This design was run with modified .lib files in place of the original ASAP7 PDK's. Gate delays, capacitances and power were changed (see the excerpt below), so these are not the results of the original ASAP7. The PDK's .lef, .gds and wire RC files are unchanged.

**src/rtl/dae_output_serializer_if.sv**
```systemverilog
// Frame-in / sample-out bus between the DAE core, this serializer and the DAC path.
// master drives frames, gain and out_ready; slave is the serializer itself.
interface dae_output_serializer_if #(
  parameter int FRAME_DEPTH = 4,
  parameter int SAMPLE_W    = 8
);
  logic                          in_valid;
  logic                          in_ready;
  logic signed [SAMPLE_W-1:0]    clean_signal0;
  logic signed [SAMPLE_W-1:0]    clean_signal1;
  logic signed [SAMPLE_W-1:0]    clean_signal2;
  logic signed [SAMPLE_W-1:0]    clean_signal3;
  logic [3:0]                    gain;
  logic signed [SAMPLE_W-1:0]    out_sample;
  logic                          out_valid;
  logic                          out_ready;
  logic                          out_last;
  logic                          drop_sticky;
  logic [$clog2(FRAME_DEPTH):0]  frame_count;

  modport master (
    output in_valid, clean_signal0, clean_signal1, clean_signal2, clean_signal3,
           gain, out_ready,
    input  in_ready, out_sample, out_valid, out_last, drop_sticky, frame_count
  );

  modport slave (
    input  in_valid, clean_signal0, clean_signal1, clean_signal2, clean_signal3,
           gain, out_ready,
    output in_ready, out_sample, out_valid, out_last, drop_sticky, frame_count
  );
endinterface

```
**src/rtl/dae_output_serializer.sv**
```systemverilog
// Buffers 4-sample DAE frames in a small FIFO and streams them out one gained,
// saturated sample per beat, with a sticky flag for frames refused while full.
module dae_output_serializer #(
  parameter int FRAME_DEPTH = 4,
  parameter int SAMPLE_W    = 8
) (
  input  logic                 clk,
  input  logic                 rst,
  dae_output_serializer_if.slave bus
);
  localparam int AW = $clog2(FRAME_DEPTH);
  localparam int CW = AW + 1;
  localparam int FW = 4 * SAMPLE_W;
  localparam int PW = SAMPLE_W + 5;
  localparam logic signed [PW-1:0] PMAX = {{6{1'b0}}, {(SAMPLE_W-1){1'b1}}};
  localparam logic signed [PW-1:0] PMIN = {{6{1'b1}}, {(SAMPLE_W-1){1'b0}}};

  typedef enum logic {IDLE, STREAM} state_t;

  logic [FW-1:0]              mem [FRAME_DEPTH];
  logic [AW-1:0]              wr_ptr_reg, rd_ptr_reg;
  logic [CW-1:0]              count_reg, count_next;
  state_t                     state_reg, state_next;
  logic [1:0]                 idx_reg, idx_next;
  logic [FW-1:0]              frame_reg, frame_next;
  logic [3:0]                 gain_reg, gain_next;
  logic signed [SAMPLE_W-1:0] out_sample_reg, out_sample_next;
  logic                       out_valid_reg, out_valid_next;
  logic                       out_last_reg, out_last_next;
  logic                       drop_reg;

  logic [FW-1:0]              in_frame, head_frame;
  logic signed [SAMPLE_W-1:0] head_s  [4];
  logic signed [SAMPLE_W-1:0] frame_s [4];
  logic                       in_ready_int, wr_en, pop;

  // Q2.2 gain: full product, floor-shift by 2, clamp to the sample range.
  function automatic logic signed [SAMPLE_W-1:0] apply_gain(
    input logic signed [SAMPLE_W-1:0] s,
    input logic [3:0]                 g
  );
    logic signed [PW-1:0] p;
    logic signed [PW-1:0] r;
    p = PW'(s) * PW'($signed({1'b0, g}));
    r = p >>> 2;
    if (r > PMAX)      apply_gain = PMAX[SAMPLE_W-1:0];
    else if (r < PMIN) apply_gain = PMIN[SAMPLE_W-1:0];
    else               apply_gain = r[SAMPLE_W-1:0];
  endfunction

  assign in_frame   = {bus.clean_signal3, bus.clean_signal2, bus.clean_signal1, bus.clean_signal0};
  // Head is read combinationally so a pop can load sample 0 on the same edge.
  assign head_frame = mem[rd_ptr_reg];

  generate
    for (genvar gi = 0; gi < 4; gi++) begin : g_lane
      assign head_s[gi]  = head_frame[gi*SAMPLE_W +: SAMPLE_W];
      assign frame_s[gi] = frame_reg[gi*SAMPLE_W +: SAMPLE_W];
    end
  endgenerate

  assign in_ready_int = (count_reg != CW'(FRAME_DEPTH));
  assign wr_en        = bus.in_valid & in_ready_int;

  always_ff @(posedge clk) begin
    if (wr_en) mem[wr_ptr_reg] <= in_frame;
  end

  always_comb begin
    state_next      = state_reg;
    idx_next        = idx_reg;
    frame_next      = frame_reg;
    gain_next       = gain_reg;
    out_sample_next = out_sample_reg;
    out_valid_next  = out_valid_reg;
    out_last_next   = out_last_reg;
    pop             = 1'b0;

    case (state_reg)
      IDLE: begin
        if (count_reg != '0) pop = 1'b1;
      end
      STREAM: begin
        if (out_valid_reg && bus.out_ready) begin
          if (idx_reg != 2'd3) begin
            idx_next        = idx_reg + 2'd1;
            out_sample_next = apply_gain(frame_s[idx_next], gain_reg);
            out_last_next   = (idx_next == 2'd3);
          end else if (count_reg != '0) begin
            pop = 1'b1;
          end else begin
            out_valid_next = 1'b0;
            out_last_next  = 1'b0;
            state_next     = IDLE;
          end
        end
      end
      default: state_next = IDLE;
    endcase

    // A pop always starts a fresh frame at sample 0 with the gain present now.
    if (pop) begin
      frame_next      = head_frame;
      gain_next       = bus.gain;
      out_sample_next = apply_gain(head_s[0], bus.gain);
      out_valid_next  = 1'b1;
      out_last_next   = 1'b0;
      idx_next        = 2'd0;
      state_next      = STREAM;
    end

    count_next = count_reg + CW'(wr_en) - CW'(pop);
  end

  always_ff @(posedge clk or posedge rst) begin
    if (rst) begin
      wr_ptr_reg     <= '0;
      rd_ptr_reg     <= '0;
      count_reg      <= '0;
      state_reg      <= IDLE;
      idx_reg        <= '0;
      frame_reg      <= '0;
      gain_reg       <= '0;
      out_sample_reg <= '0;
      out_valid_reg  <= 1'b0;
      out_last_reg   <= 1'b0;
      drop_reg       <= 1'b0;
    end else begin
      if (wr_en) wr_ptr_reg <= wr_ptr_reg + AW'(1);
      if (pop)   rd_ptr_reg <= rd_ptr_reg + AW'(1);
      count_reg      <= count_next;
      state_reg      <= state_next;
      idx_reg        <= idx_next;
      frame_reg      <= frame_next;
      gain_reg       <= gain_next;
      out_sample_reg <= out_sample_next;
      out_valid_reg  <= out_valid_next;
      out_last_reg   <= out_last_next;
      if (bus.in_valid && !in_ready_int) drop_reg <= 1'b1;
    end
  end

  assign bus.in_ready    = in_ready_int;
  assign bus.out_sample  = out_sample_reg;
  assign bus.out_valid   = out_valid_reg;
  assign bus.out_last    = out_last_reg;
  assign bus.drop_sticky = drop_reg;
  assign bus.frame_count = count_reg;
endmodule

```
**src/flat_wrapper.sv**
```systemverilog
// flat-port wrapper written by rule: the top's interface ports become plain ports
module dae_output_serializer_flat 
#(
  parameter int FRAME_DEPTH = 4,
  parameter int SAMPLE_W    = 8
)
  (clk, rst, bus_in_valid, bus_clean_signal0, bus_clean_signal1, bus_clean_signal2, bus_clean_signal3, bus_gain, bus_out_ready, bus_in_ready, bus_out_sample, bus_out_valid, bus_out_last, bus_drop_sticky, bus_frame_count);
  dae_output_serializer_if #(.FRAME_DEPTH(FRAME_DEPTH), .SAMPLE_W(SAMPLE_W)) bus_i ();
  input  logic clk;
  input  logic rst;
  input wire logic [$bits(bus_i.in_valid)-1:0] bus_in_valid;
  input wire logic [$bits(bus_i.clean_signal0)-1:0] bus_clean_signal0;
  input wire logic [$bits(bus_i.clean_signal1)-1:0] bus_clean_signal1;
  input wire logic [$bits(bus_i.clean_signal2)-1:0] bus_clean_signal2;
  input wire logic [$bits(bus_i.clean_signal3)-1:0] bus_clean_signal3;
  input wire logic [$bits(bus_i.gain)-1:0] bus_gain;
  input wire logic [$bits(bus_i.out_ready)-1:0] bus_out_ready;
  output wire logic [$bits(bus_i.in_ready)-1:0] bus_in_ready;
  output wire logic [$bits(bus_i.out_sample)-1:0] bus_out_sample;
  output wire logic [$bits(bus_i.out_valid)-1:0] bus_out_valid;
  output wire logic [$bits(bus_i.out_last)-1:0] bus_out_last;
  output wire logic [$bits(bus_i.drop_sticky)-1:0] bus_drop_sticky;
  output wire logic [$bits(bus_i.frame_count)-1:0] bus_frame_count;
  assign bus_i.in_valid = bus_in_valid;
  assign bus_i.clean_signal0 = bus_clean_signal0;
  assign bus_i.clean_signal1 = bus_clean_signal1;
  assign bus_i.clean_signal2 = bus_clean_signal2;
  assign bus_i.clean_signal3 = bus_clean_signal3;
  assign bus_i.gain = bus_gain;
  assign bus_i.out_ready = bus_out_ready;
  assign bus_in_ready = bus_i.in_ready;
  assign bus_out_sample = bus_i.out_sample;
  assign bus_out_valid = bus_i.out_valid;
  assign bus_out_last = bus_i.out_last;
  assign bus_drop_sticky = bus_i.drop_sticky;
  assign bus_frame_count = bus_i.frame_count;
  dae_output_serializer #(.FRAME_DEPTH(FRAME_DEPTH), .SAMPLE_W(SAMPLE_W)) u_core (.clk(clk), .rst(rst), .bus(bus_i));
endmodule
```
**config.mk**
```make
export PLATFORM = asap7
export DESIGN_NAME = dae_output_serializer_flat
export DESIGN_NICKNAME = d
export VERILOG_FILES = /design/src/rtl/dae_output_serializer_if.sv /design/src/rtl/dae_output_serializer.sv /design/src/flat_wrapper.sv
export SDC_FILE = /design/constraint.sdc
export NUM_CORES = 1
export LEC_CHECK = 0
export BC_NLDM_LIB_FILES = /design/modified/asap7sc7p5t_AO_RVT_FF_nldm_211120.lib /design/modified/asap7sc7p5t_INVBUF_RVT_FF_nldm_220122.lib /design/modified/asap7sc7p5t_OA_RVT_FF_nldm_211120.lib /design/modified/asap7sc7p5t_SIMPLE_RVT_FF_nldm_211120.lib /design/modified/asap7sc7p5t_SEQ_RVT_FF_nldm_220123.lib
export CORE_MARGIN = 1
export CORE_UTILIZATION = 59
export CORNER = BC
export CTS_BUF_LIST = BUFx8_ASAP7_75t_R
export CTS_CLUSTER_SIZE = 12
export DETAILED_ROUTE_END_ITERATION = 12
export DONT_BUFFER_PORTS = 1
export PLACE_DENSITY = 0.79
export SLEW_MARGIN = 25
export SYNTH_ARGS = -nofsm -noshare
export SYNTH_HDL_FRONTEND = slang
export SYNTH_SLANG_ARGS = --single-unit
export TNS_END_PERCENT = 30
```
**constraint.sdc**
```tcl
# times in ps, capacitances in fF
create_clock -name clk -period 400 [get_ports clk]
set_clock_uncertainty 10 [all_clocks]
set_input_delay 0 -clock clk [delete_from_list [all_inputs] [get_ports clk]]
set_output_delay 0 -clock clk [all_outputs]
set_load 3 [all_outputs]
```
**asap7_excerpts/config.mk**
```make
# Excerpt of asap7/config.mk
# The design's config.mk overrides what is set with ?=.
export DONT_USE_CELLS          = *x1p*_ASAP7* *xp*_ASAP7*
export DONT_USE_CELLS          += SDF* ICG*
export MIN_ROUTING_LAYER       ?= M2
export MIN_CLK_ROUTING_LAYER   ?= M4
export MAX_ROUTING_LAYER       ?= M7
```
**asap7_excerpts/tech.lef**
```lef
# Excerpt of asap7/lef/asap7_tech_1x_201209.lef
LAYER M2
  TYPE ROUTING ;
  DIRECTION HORIZONTAL ;
  WIDTH 0.018 ;
  PITCH 0.045 0.036 ;
END M2
LAYER M3
  TYPE ROUTING ;
  DIRECTION VERTICAL ;
  PITCH 0.036 ;
  WIDTH 0.018 ;
END M3
LAYER M4
  TYPE ROUTING ;
  DIRECTION HORIZONTAL ;
  PITCH 0.048 ;
  WIDTH 0.024 ;
END M4
LAYER M5
  TYPE ROUTING ;
  DIRECTION VERTICAL ;
  PITCH 0.048 ;
  WIDTH 0.024 ;
END M5
LAYER M6
  TYPE ROUTING ;
  DIRECTION HORIZONTAL ;
  PITCH 0.064 ;
  WIDTH 0.032 ;
END M6
LAYER M7
  TYPE ROUTING ;
  DIRECTION VERTICAL ;
  PITCH 0.064 ;
  WIDTH 0.032 ;
  TYPE ROUTING ;
  DIRECTION VERTICAL ;
END M7
# Excerpt of asap7/lef/asap7sc7p5t_28_R_1x_220121a.lef
SITE asap7sc7p5t
  CLASS CORE ;
  SIZE 0.054 BY 0.270 ;
END asap7sc7p5t
```
**asap7_excerpts/setRC.tcl**
```tcl
# Excerpt of asap7/setRC.tcl
# kohm/um and fF/um, for estimates until the routed wires are extracted.
set_layer_rc -layer M2 -resistance 4.62311E-02 -capacitance 1.84542E-01
set_layer_rc -layer M3 -resistance 3.63251E-02 -capacitance 1.53955E-01
set_layer_rc -layer M4 -resistance 2.03083E-02 -capacitance 1.89434E-01
set_layer_rc -layer M5 -resistance 1.93005E-02 -capacitance 1.71593E-01
set_layer_rc -layer M6 -resistance 1.18619E-02 -capacitance 1.76146E-01
set_layer_rc -layer M7 -resistance 1.25311E-02 -capacitance 1.47030E-01
set_wire_rc -signal -resistance 3.23151E-02 -capacitance 1.73323E-01
set_wire_rc -clock -resistance 5.13971E-02 -capacitance 1.44549E-01
```
**asap7_excerpts/modified/cells.lib**
```liberty
/* modified .lib: these are not the original PDK's values */
/* An excerpt, not the whole library; the values are the modified ones that the flow read. Cells:
   for some kinds of gate, the type with the most instances after synthesis. Some cells of the worst
   setup path after layout are included. Some of that path's arcs have their delay table, with only
   the index points near the path's slews and loads. Of an arc's conditions, only those that set its
   delay on the path are kept. The other tables are samples, cut to their first index points. All
   files have the units and conditions of the first. Other cells, attributes and tables are omitted.
   */
/* /design/modified/asap7sc7p5t_AO_RVT_FF_nldm_211120.lib (modified) */
library (asap7sc7p5t_AO_RVT_FF_nldm_211120) {
  delay_model : table_lookup;
  capacitive_load_unit (1,ff);
  leakage_power_unit : "1pW";
  time_unit : "1ps";
  voltage_unit : "1V";
  input_threshold_pct_fall : 50;
  input_threshold_pct_rise : 50;
  nom_voltage : 0.77;
  output_threshold_pct_fall : 50;
  output_threshold_pct_rise : 50;
  slew_lower_threshold_pct_fall : 10;
  slew_lower_threshold_pct_rise : 10;
  slew_upper_threshold_pct_fall : 90;
  slew_upper_threshold_pct_rise : 90;
  lu_table_template (delay_template_7x7_x1) {
    variable_1 : input_net_transition;
    variable_2 : total_output_net_capacitance;
  }
  power_lut_template (power_template_7x7_x1) {
    variable_1 : input_transition_time;
    variable_2 : total_output_net_capacitance;
  }
  cell (AO21x1_ASAP7_75t_R) {
    area : 0.08748;
    leakage_power () {
      value : 95.1375;
    }
    pin (Y) {
      direction : output;
      function : "(A1 * A2) + (B)";
      max_capacitance : 46.08;
      internal_power () {
        related_pin : "B";
        when : "(!A1 * !A2)";
        rise_power (power_template_7x7_x1) {
          index_1 ("5, 10, 20");
          index_2 ("0.72, 1.44");
          values ( \
            "0.198055, 0.207373", \
            "0.188545, 0.196212", \
            "0.182977, 0.189927" \
          );
        }
      }
    }
    pin (A1) {
      direction : input;
      capacitance : 0.936212;
    }
    pin (A2) {
      direction : input;
      capacitance : 0.957601;
    }
    pin (B) {
      direction : input;
      capacitance : 0.958039;
    }
  }
  cell (AOI211x1_ASAP7_75t_R) {
    area : 0.17496;
    pin (Y) {
      direction : output;
      function : "(!A1 * !B * !C) + (!A2 * !B * !C)";
      max_capacitance : 46.08;
      timing () {
        related_pin : "C";
        timing_sense : negative_unate;
        timing_type : combinational;
        when : "(!A1 * A2 * !B)";
        cell_fall (delay_template_7x7_x1) {
          index_1 ("10, 20");
          index_2 ("0.72, 1.44, 2.88");
          values ( \
            "4.55197, 5.73335, 7.87295", \
            "5.73903, 7.28587, 9.82347" \
          );
        }
      }
    }
    pin (A1) {
      direction : input;
      capacitance : 1.38281;
    }
    pin (A2) {
      direction : input;
      capacitance : 1.50547;
    }
    pin (B) {
      direction : input;
      capacitance : 1.47236;
    }
    pin (C) {
      direction : input;
      capacitance : 1.60012;
    }
  }
}
/* /design/modified/asap7sc7p5t_INVBUF_RVT_FF_nldm_220122.lib (modified) */
library (asap7sc7p5t_INVBUF_RVT_FF_nldm_211120) {
  lu_table_template (delay_template_7x7_x1) {
    variable_1 : input_net_transition;
    variable_2 : total_output_net_capacitance;
  }
  cell (BUFx2_ASAP7_75t_R) {
    area : 0.0729;
    leakage_power () {
      value : 112.202;
    }
    pin (Y) {
      direction : output;
      function : "A";
      max_capacitance : 92.16;
    }
    pin (A) {
      direction : input;
      capacitance : 0.738614;
    }
  }
  cell (BUFx6f_ASAP7_75t_R) {
    area : 0.1458;
    pin (Y) {
      direction : output;
      function : "A";
      max_capacitance : 184.32;
      timing () {
        related_pin : "A";
        timing_sense : positive_unate;
        timing_type : combinational;
        cell_rise (delay_template_7x7_x1) {
          index_1 ("10, 20, 40");
          index_2 ("2.88, 5.76, 11.52");
          values ( \
            "9.5664, 10.834, 13.018", \
            "11.4678, 12.7501, 14.9435", \
            "14.0727, 15.3909, 17.6393" \
          );
        }
      }
    }
    pin (A) {
      direction : input;
      capacitance : 1.70644;
    }
  }
  cell (INVx1_ASAP7_75t_R) {
    area : 0.04374;
    leakage_power () {
      value : 27.7238;
    }
    pin (Y) {
      direction : output;
      function : "!A";
      max_capacitance : 46.08;
      timing () {
        related_pin : "A";
        timing_sense : negative_unate;
        timing_type : combinational;
        cell_fall (delay_template_7x7_x1) {
          index_1 ("5, 10, 20, 40");
          index_2 ("0.72, 1.44, 2.88, 5.76");
          values ( \
            "3.89565, 5.2944, 8.07536, 13.6113", \
            "4.90566, 6.58747, 9.43685, 14.9189", \
            "6.17636, 8.43297, 11.9179, 17.6368", \
            "7.76135, 10.8039, 15.5163, 22.6174" \
          );
        }
      }
    }
    pin (A) {
      direction : input;
      capacitance : 0.834134;
    }
  }
}
/* /design/modified/asap7sc7p5t_OA_RVT_FF_nldm_211120.lib (modified) */
library (asap7sc7p5t_OA_RVT_FF_nldm_211120) {
  lu_table_template (delay_template_7x7_x1) {
    variable_1 : input_net_transition;
    variable_2 : total_output_net_capacitance;
  }
  cell (OA211x2_ASAP7_75t_R) {
    area : 0.11664;
    leakage_power () {
      value : 165.904;
    }
    pin (Y) {
      direction : output;
      function : "(A1 * B * C) + (A2 * B * C)";
      max_capacitance : 92.16;
      timing () {
        related_pin : "C";
        timing_sense : positive_unate;
        timing_type : combinational;
        when : "(A1 * A2 * B)";
        cell_fall (delay_template_7x7_x1) {
          index_1 ("5, 10");
          index_2 ("1.44, 2.88, 5.76, 11.52");
          values ( \
            "24.7008, 27.3438, 31.5429, 38.5802", \
            "26.0902, 28.7454, 32.9561, 39.9808" \
          );
        }
      }
    }
    pin (A1) {
      direction : input;
      capacitance : 0.806337;
    }
    pin (A2) {
      direction : input;
      capacitance : 0.849924;
    }
    pin (B) {
      direction : input;
      capacitance : 0.651155;
    }
    pin (C) {
      direction : input;
      capacitance : 0.666419;
    }
  }
}
/* /design/modified/asap7sc7p5t_SIMPLE_RVT_FF_nldm_211120.lib (modified) */
library (asap7sc7p5t_SIMPLE_RVT_FF_nldm_250407) {
  lu_table_template (delay_template_7x7) {
    variable_1 : input_net_transition;
    variable_2 : total_output_net_capacitance;
  }
  power_lut_template (power_template_7x7) {
    variable_1 : input_transition_time;
    variable_2 : total_output_net_capacitance;
  }
  cell (AND2x2_ASAP7_75t_R) {
    area : 0.08748;
    cell_leakage_power : 113.323;
    leakage_power () {
      value : 113.323;
    }
    pin (Y) {
      direction : output;
      function : "(A * B)";
      max_capacitance : 92.16;
      timing () {
        related_pin : "A";
        timing_sense : positive_unate;
        timing_type : combinational;
        cell_rise (delay_template_7x7) {
          index_1 ("5, 10");
          index_2 ("1.44, 2.88, 5.76");
          values ( \
            "11.4346, 13.3926, 16.7701", \
            "12.1979, 14.154, 17.527" \
          );
        }
      }
    }
    pin (A) {
      direction : input;
      capacitance : 0.62208;
    }
    pin (B) {
      direction : input;
      capacitance : 0.634712;
    }
  }
  cell (FAx1_ASAP7_75t_R) {
    area : 0.20412;
    cell_leakage_power : 191.968;
    leakage_power () {
      value : 191.968;
    }
    pin (CON) {
      direction : output;
      function : "(!A * !B) + (!A * !CI) + (!B * !CI)";
      max_capacitance : 46.08;
    }
    pin (SN) {
      direction : output;
      function : "(A * B * !CI) + (A * !B * CI) + (!A * B * CI) + (!A * !B * !CI)";
      max_capacitance : 46.08;
      timing () {
        related_pin : "A";
        timing_sense : non_unate;
        timing_type : combinational;
        cell_rise (delay_template_7x7) {
          index_1 ("10, 20");
          index_2 ("0.72, 1.44, 2.88");
          values ( \
            "16.8172, 22.3732, 33.3625", \
            "17.855, 23.5265, 34.6055" \
          );
        }
      }
    }
    pin (A) {
      direction : input;
      capacitance : 2.4928;
    }
    pin (B) {
      direction : input;
      capacitance : 2.73522;
    }
    pin (CI) {
      direction : input;
      capacitance : 2.01457;
    }
  }
  cell (NAND2x1_ASAP7_75t_R) {
    area : 0.08748;
    cell_leakage_power : 63.5298;
    leakage_power () {
      value : 63.5298;
    }
    pin (Y) {
      direction : output;
      function : "(!A) + (!B)";
      max_capacitance : 46.08;
      timing () {
        related_pin : "B";
        timing_sense : negative_unate;
        timing_type : combinational;
        cell_fall (delay_template_7x7) {
          index_1 ("10, 20");
          index_2 ("0.72, 1.44, 2.88");
          values ( \
            "4.78524, 6.19607, 8.52113", \
            "5.79538, 7.66818, 10.6443" \
          );
        }
      }
    }
    pin (A) {
      direction : input;
      capacitance : 1.59689;
    }
    pin (B) {
      direction : input;
      capacitance : 1.59921;
    }
  }
  cell (NOR2x1_ASAP7_75t_R) {
    area : 0.08748;
    cell_leakage_power : 35.3221;
    leakage_power () {
      value : 35.3221;
    }
    pin (Y) {
      direction : output;
      function : "(!A * !B)";
      max_capacitance : 46.08;
      timing () {
        related_pin : "B";
        timing_sense : negative_unate;
        timing_type : combinational;
        cell_fall (delay_template_7x7) {
          index_1 ("10, 20");
          index_2 ("1.44, 2.88");
          values ( \
            "7.98364, 11.0697", \
            "10.0553, 13.7371" \
          );
        }
      }
      internal_power () {
        related_pin : "B";
        rise_power (power_template_7x7) {
          index_1 ("5, 10");
          index_2 ("0.72, 1.44");
          values ( \
            "0.676021, 0.691644", \
            "0.658651, 0.671608" \
          );
        }
      }
    }
    pin (A) {
      direction : input;
      capacitance : 1.29643;
    }
    pin (B) {
      direction : input;
      capacitance : 1.31399;
    }
  }
  cell (OR2x2_ASAP7_75t_R) {
    area : 0.08748;
    cell_leakage_power : 164.47;
    leakage_power () {
      value : 164.47;
    }
    pin (Y) {
      direction : output;
      function : "(A) + (B)";
      max_capacitance : 92.16;
    }
    pin (A) {
      direction : input;
      capacitance : 0.769319;
    }
    pin (B) {
      direction : input;
      capacitance : 0.766536;
    }
  }
  cell (OR3x1_ASAP7_75t_R) {
    area : 0.08748;
    pin (Y) {
      direction : output;
      function : "(A) + (B) + (C)";
      max_capacitance : 46.08;
      timing () {
        related_pin : "B";
        timing_sense : positive_unate;
        timing_type : combinational;
        cell_fall (delay_template_7x7) {
          index_1 ("5, 10, 20, 40");
          index_2 ("0.72, 1.44, 2.88, 5.76");
          values ( \
            "16.3344, 18.5142, 22.1337, 28.4116", \
            "17.2336, 19.4077, 23.0228, 29.3098", \
            "19.1036, 21.2759, 24.8988, 31.1858", \
            "22.0894, 24.3332, 28.0747, 34.4755" \
          );
        }
      }
    }
    pin (A) {
      direction : input;
      capacitance : 0.875951;
    }
    pin (B) {
      direction : input;
      capacitance : 0.821671;
    }
    pin (C) {
      direction : input;
      capacitance : 0.865999;
    }
  }
  cell (TIEHIx1_ASAP7_75t_R) {
    area : 0.04374;
    cell_leakage_power : 1.27132;
    leakage_power () {
      value : 1.27132;
    }
    pin (H) {
      direction : output;
      function : "1";
    }
  }
  cell (XNOR2x2_ASAP7_75t_R) {
    area : 0.16038;
    cell_leakage_power : 160.54;
    leakage_power () {
      value : 160.54;
    }
    pin (Y) {
      direction : output;
      function : "(A * B) + (!A * !B)";
      max_capacitance : 92.16;
      timing () {
        related_pin : "A";
        timing_sense : positive_unate;
        timing_type : combinational;
        when : "B";
        cell_fall (delay_template_7x7) {
          index_1 ("10, 20, 40");
          index_2 ("1.44, 2.88, 5.76");
          values ( \
            "14.4464, 16.2852, 19.3075", \
            "16.0552, 17.8846, 20.907", \
            "18.7644, 20.6459, 23.7041" \
          );
        }
      }
    }
    pin (A) {
      direction : input;
      capacitance : 1.13635;
    }
    pin (B) {
      direction : input;
      capacitance : 1.06506;
    }
  }
}
/* /design/modified/asap7sc7p5t_SEQ_RVT_FF_nldm_220123.lib (modified) */
library (asap7sc7p5t_SEQ_RVT_FF_nldm_220123) {
  lu_table_template (delay_template_7x7) {
    variable_1 : input_net_transition;
    variable_2 : total_output_net_capacitance;
  }
  power_lut_template (passive_power_template_7x1) {
    variable_1 : input_transition_time;
  }
  cell (DFFASRHQNx1_ASAP7_75t_R) {
    area : 0.37908;
    pin (QN) {
      direction : output;
      function : "IQN";
      max_capacitance : 46.08;
      timing () {
        related_pin : "CLK";
        timing_sense : non_unate;
        timing_type : rising_edge;
        cell_rise (delay_template_7x7) {
          index_1 ("10, 20");
          index_2 ("2.88, 5.76");
          values ( \
            "27.265, 32.7804", \
            "28.8084, 34.3255" \
          );
        }
      }
    }
    pin (CLK) {
      direction : input;
      capacitance : 0.538373;
    }
    pin (D) {
      direction : input;
      capacitance : 0.667069;
    }
    pin (RESETN) {
      direction : input;
      capacitance : 0.859113;
    }
    pin (SETN) {
      direction : input;
      capacitance : 1.24597;
    }
    ff (IQN,IQNN) {
      clear : "!SETN";
      clocked_on : "CLK";
      next_state : "!D";
      preset : "!RESETN";
    }
  }
  cell (DFFHQNx1_ASAP7_75t_R) {
    area : 0.2916;
    leakage_power () {
      value : 153.712;
    }
    pin (QN) {
      direction : output;
      function : "IQN";
      max_capacitance : 46.08;
    }
    pin (CLK) {
      direction : input;
      capacitance : 0.558551;
      internal_power () {
        when : "(!D * !QN)";
        fall_power (passive_power_template_7x1) {
          index_1 ("5, 10, 20");
          values ( \
            "0.905123, 0.897817, 0.891314" \
          );
        }
      }
    }
    pin (D) {
      direction : input;
      capacitance : 0.664844;
    }
    ff (IQN,IQNN) {
      clocked_on : "CLK";
      next_state : "!D";
    }
  }
}
```
Results with the modified .lib:
* The excerpt's cells in the synthesized netlist
** Cells by type
- AO21x1 :: number 182, total area 15.921 µm²
- NOR2x1 :: number 167, total area 14.609 µm²
- DFFHQNx1 :: number 128, total area 37.325 µm²
- INVx1 :: number 113, total area 4.943 µm²
- AND2x2 :: number 90, total area 7.873 µm²
- BUFx2 :: number 72, total area 5.249 µm²
- NAND2x1 :: number 63, total area 5.511 µm²
- DFFASRHQNx1 :: number 57, total area 21.608 µm²
- OA211x2 :: number 45, total area 5.249 µm²
- FAx1 :: number 32, total area 6.532 µm²
- XNOR2x2 :: number 29, total area 4.651 µm²
- OR2x2 :: number 29, total area 2.537 µm²
- OR3x1 :: number 15, total area 1.312 µm²
- BUFx6f :: number 4, total area 0.583 µm²
- AOI211x1 :: number 1, total area 0.175 µm²
- TIEHIx1 :: number 1, total area 0.044 µm²
- types not in the excerpt (27) :: number 195, total area 25.121 µm²
- total :: number 1223, total area 159.243 µm²

* Worst setup path after layout, arc by arc
With extracted wires. A load is pins plus wire; the timer also models wire resistance, so a delay can differ from the table's value at that load.
** Start of the path
- Path kind :: reg-to-reg
- Clock arrival at the launching flip-flop :: 37.6 ps
** Arc by arc
- DFFASRHQNx1 :: pins CLK->QN, transitions rise->rise, wire delay to the input 0.0 ps, input transition 12.1 ps, fanout 2, load 2.94 fF, cell delay 27.6 ps, arrival at the output 65.2 ps
- BUFx6f :: pins A->Y, transitions rise->rise, wire delay to the input 0.2 ps, input transition 16.0 ps, fanout 7, load 10.66 fF, cell delay 13.3 ps, arrival at the output 78.7 ps
- NAND2x1 :: pins B->Y, transitions rise->fall, wire delay to the input 1.3 ps, input transition 12.1 ps, fanout 1, load 0.91 fF, cell delay 5.4 ps, arrival at the output 85.4 ps
- OA211x2 :: pins C->Y, transitions fall->fall, wire delay to the input 0.1 ps, input transition 6.7 ps, fanout 2, load 4.15 fF, cell delay 29.4 ps, arrival at the output 114.9 ps
- NOR2x2 :: pins B->Y, transitions fall->rise, wire delay to the input 0.6 ps, input transition 17.2 ps, fanout 2, load 2.75 fF, cell delay 9.7 ps, arrival at the output 125.1 ps
- NOR2x1 :: pins B->Y, transitions rise->fall, wire delay to the input 0.2 ps, input transition 12.5 ps, fanout 2, load 2.14 fF, cell delay 10.0 ps, arrival at the output 135.3 ps
- XNOR2x2 :: pins A->Y, transitions fall->fall, wire delay to the input 0.3 ps, input transition 14.4 ps, fanout 2, load 1.89 fF, cell delay 15.7 ps, arrival at the output 151.2 ps
- OR3x1 :: pins B->Y, transitions fall->fall, wire delay to the input 0.1 ps, input transition 7.0 ps, fanout 1, load 0.85 fF, cell delay 17.1 ps, arrival at the output 168.5 ps
- INVx1 :: pins A->Y, transitions fall->rise, wire delay to the input 0.0 ps, input transition 8.6 ps, fanout 2, load 2.21 fF, cell delay 8.5 ps, arrival at the output 177.0 ps
- NOR2x1 :: pins A->Y, transitions rise->fall, wire delay to the input 0.1 ps, input transition 13.0 ps, fanout 1, load 2.53 fF, cell delay 12.1 ps, arrival at the output 189.3 ps
- FAx1 :: pins A->SN, transitions fall->rise, wire delay to the input 0.2 ps, input transition 15.7 ps, fanout 1, load 0.87 fF, cell delay 18.6 ps, arrival at the output 208.0 ps
- INVx1 :: pins A->Y, transitions rise->fall, wire delay to the input 0.1 ps, input transition 17.7 ps, fanout 1, load 2.52 fF, cell delay 10.4 ps, arrival at the output 218.5 ps
- FAx1 :: pins A->CON, transitions fall->rise, wire delay to the input 0.2 ps, input transition 13.8 ps, fanout 1, load 0.86 fF, cell delay 10.8 ps, arrival at the output 229.4 ps
- INVx1 :: pins A->Y, transitions rise->fall, wire delay to the input 0.0 ps, input transition 17.8 ps, fanout 1, load 2.52 fF, cell delay 10.5 ps, arrival at the output 239.9 ps
- FAx1 :: pins A->CON, transitions fall->rise, wire delay to the input 0.1 ps, input transition 13.8 ps, fanout 2, load 1.83 fF, cell delay 13.9 ps, arrival at the output 254.0 ps
- INVx1 :: pins A->Y, transitions rise->fall, wire delay to the input 0.1 ps, input transition 22.6 ps, fanout 1, load 2.63 fF, cell delay 11.6 ps, arrival at the output 265.8 ps
- FAx1 :: pins A->CON, transitions fall->rise, wire delay to the input 0.2 ps, input transition 15.2 ps, fanout 2, load 1.84 fF, cell delay 14.2 ps, arrival at the output 280.1 ps
- MAJx2 :: pins A->Y, transitions rise->rise, wire delay to the input 0.1 ps, input transition 22.8 ps, fanout 1, load 1.27 fF, cell delay 13.4 ps, arrival at the output 293.6 ps
- OA21x2 :: pins B->Y, transitions rise->rise, wire delay to the input 0.1 ps, input transition 5.6 ps, fanout 2, load 2.72 fF, cell delay 16.8 ps, arrival at the output 310.6 ps
- AOI211x1 :: pins C->Y, transitions rise->fall, wire delay to the input 0.3 ps, input transition 12.2 ps, fanout 2, load 2.77 fF, cell delay 8.1 ps, arrival at the output 318.9 ps
- OR3x1 :: pins B->Y, transitions fall->fall, wire delay to the input 0.1 ps, input transition 27.3 ps, fanout 2, load 3.16 fF, cell delay 26.5 ps, arrival at the output 345.6 ps
- AO21x1 :: pins A2->Y, transitions fall->fall, wire delay to the input 0.4 ps, input transition 18.1 ps, fanout 1, load 1.07 fF, cell delay 11.2 ps, arrival at the output 357.1 ps
- AO21x2 :: pins A2->Y, transitions fall->fall, wire delay to the input 0.1 ps, input transition 5.6 ps, fanout 7, load 7.57 fF, cell delay 15.4 ps, arrival at the output 372.6 ps
- OR3x1 :: pins C->Y, transitions fall->fall, wire delay to the input 1.2 ps, input transition 15.7 ps, fanout 1, load 0.84 fF, cell delay 18.7 ps, arrival at the output 392.6 ps
- OA211x2 :: pins C->Y, transitions fall->fall, wire delay to the input 0.1 ps, input transition 9.3 ps, fanout 1, load 0.78 fF, cell delay 24.7 ps, arrival at the output 417.3 ps
** At the end point
- Arrival :: 417.4 ps
- Required time :: 424.5 ps
- Setup slack :: 7.1 ps

Results with the modified .lib:
==> metrics.cfg <==
[place]
dp_cells = 1362
port-buffer-count = 0
gp_congestion = 0.568
post_dp_cell_area_um2 = 164
detailed_place_hpwl_um = 2010

[timing]
rsz0062_at_grt = true
min_period_ps = 393
max_freq_ghz = 2.55
finalCritPeriodShare = 0.982
whs_ps = 2.85
finalHoldViolations = 0
setup-violations-final = 0
slew_headroom = 0.503
finalMaxSlewViolations = 0
worst_pin_slew_ps = 159

[finish]
stdcell_count = 1708
layout-drive-gt1-share = 0.420
syn_to_final_growth_pct = 21.2
layout_commonest_cell = BUFx2
n_antenna_cell = 0
layout_common_cells = BUFx2, AO21x1, NOR2x1
post-route-util = 0.728
largest_register_ffs = 128
nets = 1647
final_area_um2 = 193

[drt]
dr.pass1.iters = 5
viasPerCell = 7.01
ant_nets = 0
drc = 0
wire_per_inst_um = 1.97
m4_length_um = 324
routed_wl_um = 3370
wl_m3_um = 1860
dr_total_vias = 12000
drt-initial-drc-count = 303
wl_m2_um = 1130

[logic_synthesis]
synth_ff_type = DFFHQNx1
netlist_area_um2 = 159
avgSynthCellArea_um2 = 0.130
synth_area_leaders = DFFHQNx1, DFFASRHQNx1, AO21x1
yosysWarnings = 1
synth_top_area_frac = 0.234
ys_seq_area_frac = 0.370
ys_seq_elements = 185
ys_types = 43
synth_cells = 1223
async_reset_ff_frac = 0.308
yosysTopAreaCell = DFFHQNx1

[global_route]
grt_pass1_vias = 11100
overflow = 0
grt_max_degree = 65
track_usage = 0.120
grt_pass1_wl_um = 5400

[setup_path]
start_kind = register
crit_cells = 24
cp_data_arrival_time_ps = 417
path_class = register to register
worstPathRequired_ps = 425
cp_cell_sequence = BUFx6f -> NAND2x1 -> OA211x2 -> NOR2x2 -> NOR2x1 -> XNOR2x2 -> OR3x1 -> INVx1 -> NOR2x1 -> FAx1 -> INVx1 -> FAx1 -> INVx1 -> FAx1 -> INVx1 -> FAx1 -> MAJx2 -> OA21x2 -> AOI211x1 -> OR3x1 -> AO21x1 -> AO21x2 -> OR3x1 -> OA211x2
crit_buf_inv = 5
crit_family = compound AO/OA/AOI/OAI gates
end_kind = register
r2r_cells = 24
critPathMaxStageDelay_ps = 29
critPathSlowestCell = OA211x2
critPathMaxFanout = 7

[clocking]
cts_made_buffers = 17
cts_sinks = 185
cts_tree = done
insertion_delay_ps = 43
clock_path_buffers = 2
clk_pin_slew_ps = 14
root_buffer = BUFx8
h-tree-depth = 4

[floorplanning]
die_area_um2 = 340
rows = 60
start_util = 0.601
io_pins = 55
dieHeight_um = 18.4
core_area_um2 = 265
die_x_um = 18.4

[run_status]
status = finished clean

[run]
drv_cap = 0

[worst_hold_path]
holdCritPathClass = input port to asynchronous set/reset pin

[final cells by class]
| class | count | area, um2 |
|---|---|---|
| Clock buffer | 18 | 3.15 |
| Clock inverter | 14 | 3.09 |
| Fill cell | 1155 | 72.0 |
| Inverter | 116 | 5.16 |
| Multi-Input combinational cell | 844 | 89.6 |
| Sequential cell | 185 | 58.9 |
| Tap cell | 120 | 3.50 |
| Tie cell | 57 | 2.49 |
| Timing Repair Buffer | 354 | 27.2 |
[path summary, 6_finish.rpt]
kind	start	end	slack [ps]
min in group clk	bus_gain[0]	u_core.bus.out_sample[0]$_DFFE_PP0P_	5
min reg2reg	u_core.bus.out_sample[7]$_DFFE_PP0P_	u_core.bus.out_sample[7]$_DFFE_PP0P_	14
min	rst	u_core.rd_ptr_reg[0]$_DFFE_PP0P_	3
max in group asynchronous	rst	u_core.frame_reg[8]$_DFFE_PP0P_	359
max reg2reg	u_core.idx_reg[0]$_DFFE_PP0P_	u_core.bus.out_sample[1]$_DFFE_PP0P_	7
max	u_core.idx_reg[0]$_DFFE_PP0P_	u_core.bus.out_sample[1]$_DFFE_PP0P_	7
[metal layers]
layer,vias to the layer above,track usage,share of wire
M6,0,0,0
M1,4635,-,-
M3,742,0.272,0.55
M2,6522,0.263,0.33
M4,68,0.0222,0.096
M5,0,0.0203,0.017
M7,-,0,0
[synth_stat cells, drive strengths merged, types with 4 or more instances]
cell and number:
XOR2 9, DFFHQN 128, XNOR2 29, AND3 25, AO221 16, MAJ 9, OR3 15, OA211 45
AO32 6, AND4 13, AO211 8, NOR3 4, NAND2 63, OR2 29, AO21 182, BUF 77
OA21 29, OA31 11, FA 32, INV 116, AOI21 32, DFFASRHQN 57, NOR2 167, AND2 90
OAI21 16
[tightest hold or removal path: cells and delay by family]
kind | cells | cell delay (ps)
buffers and inverters | 5 | 63
[per-stage QoR]
stage | worst slack, ps | setup TNS (ps)
after floorplan | 1.05 | 0
after global placement | 1.65 | 0
after detailed placement | -4.60 | -16.1
after CTS | 0.0400 | 0
after global routing | -6.22 | -17.8
final | 7.10 | 0
[repair_timing]
action / CTS / global route
setup buffers: 6 / 13
pin swaps: 9 / 28
endpoints found under the setup margin: 7 / 7
hold buffers: 281 / 12
cloned: 0 / 2
gates resized for setup: 0 / 4
hold endpoints to repair: 164 / 4
[cells by family after synthesis]
| logic type | count (synthesis) | share of synthesized area |
|---|---|---|
| and+or+nand+nor | 410 | 0.229 |
| AOI/OAI and AO/OA | 355 | 0.244 |
| buffers and inverters | 193 | 0.0697 |
| DFF | 185 | 0.370 |
| adders and majority gates | 41 | 0.0484 |
| xor gates and xnor gates | 38 | 0.0383 |
| other | 1 | 0.000275 |
Power is left out: the tool's default activity adds up to more than one toggle a clock period on the data nets, which glitch-free logic cannot reach.
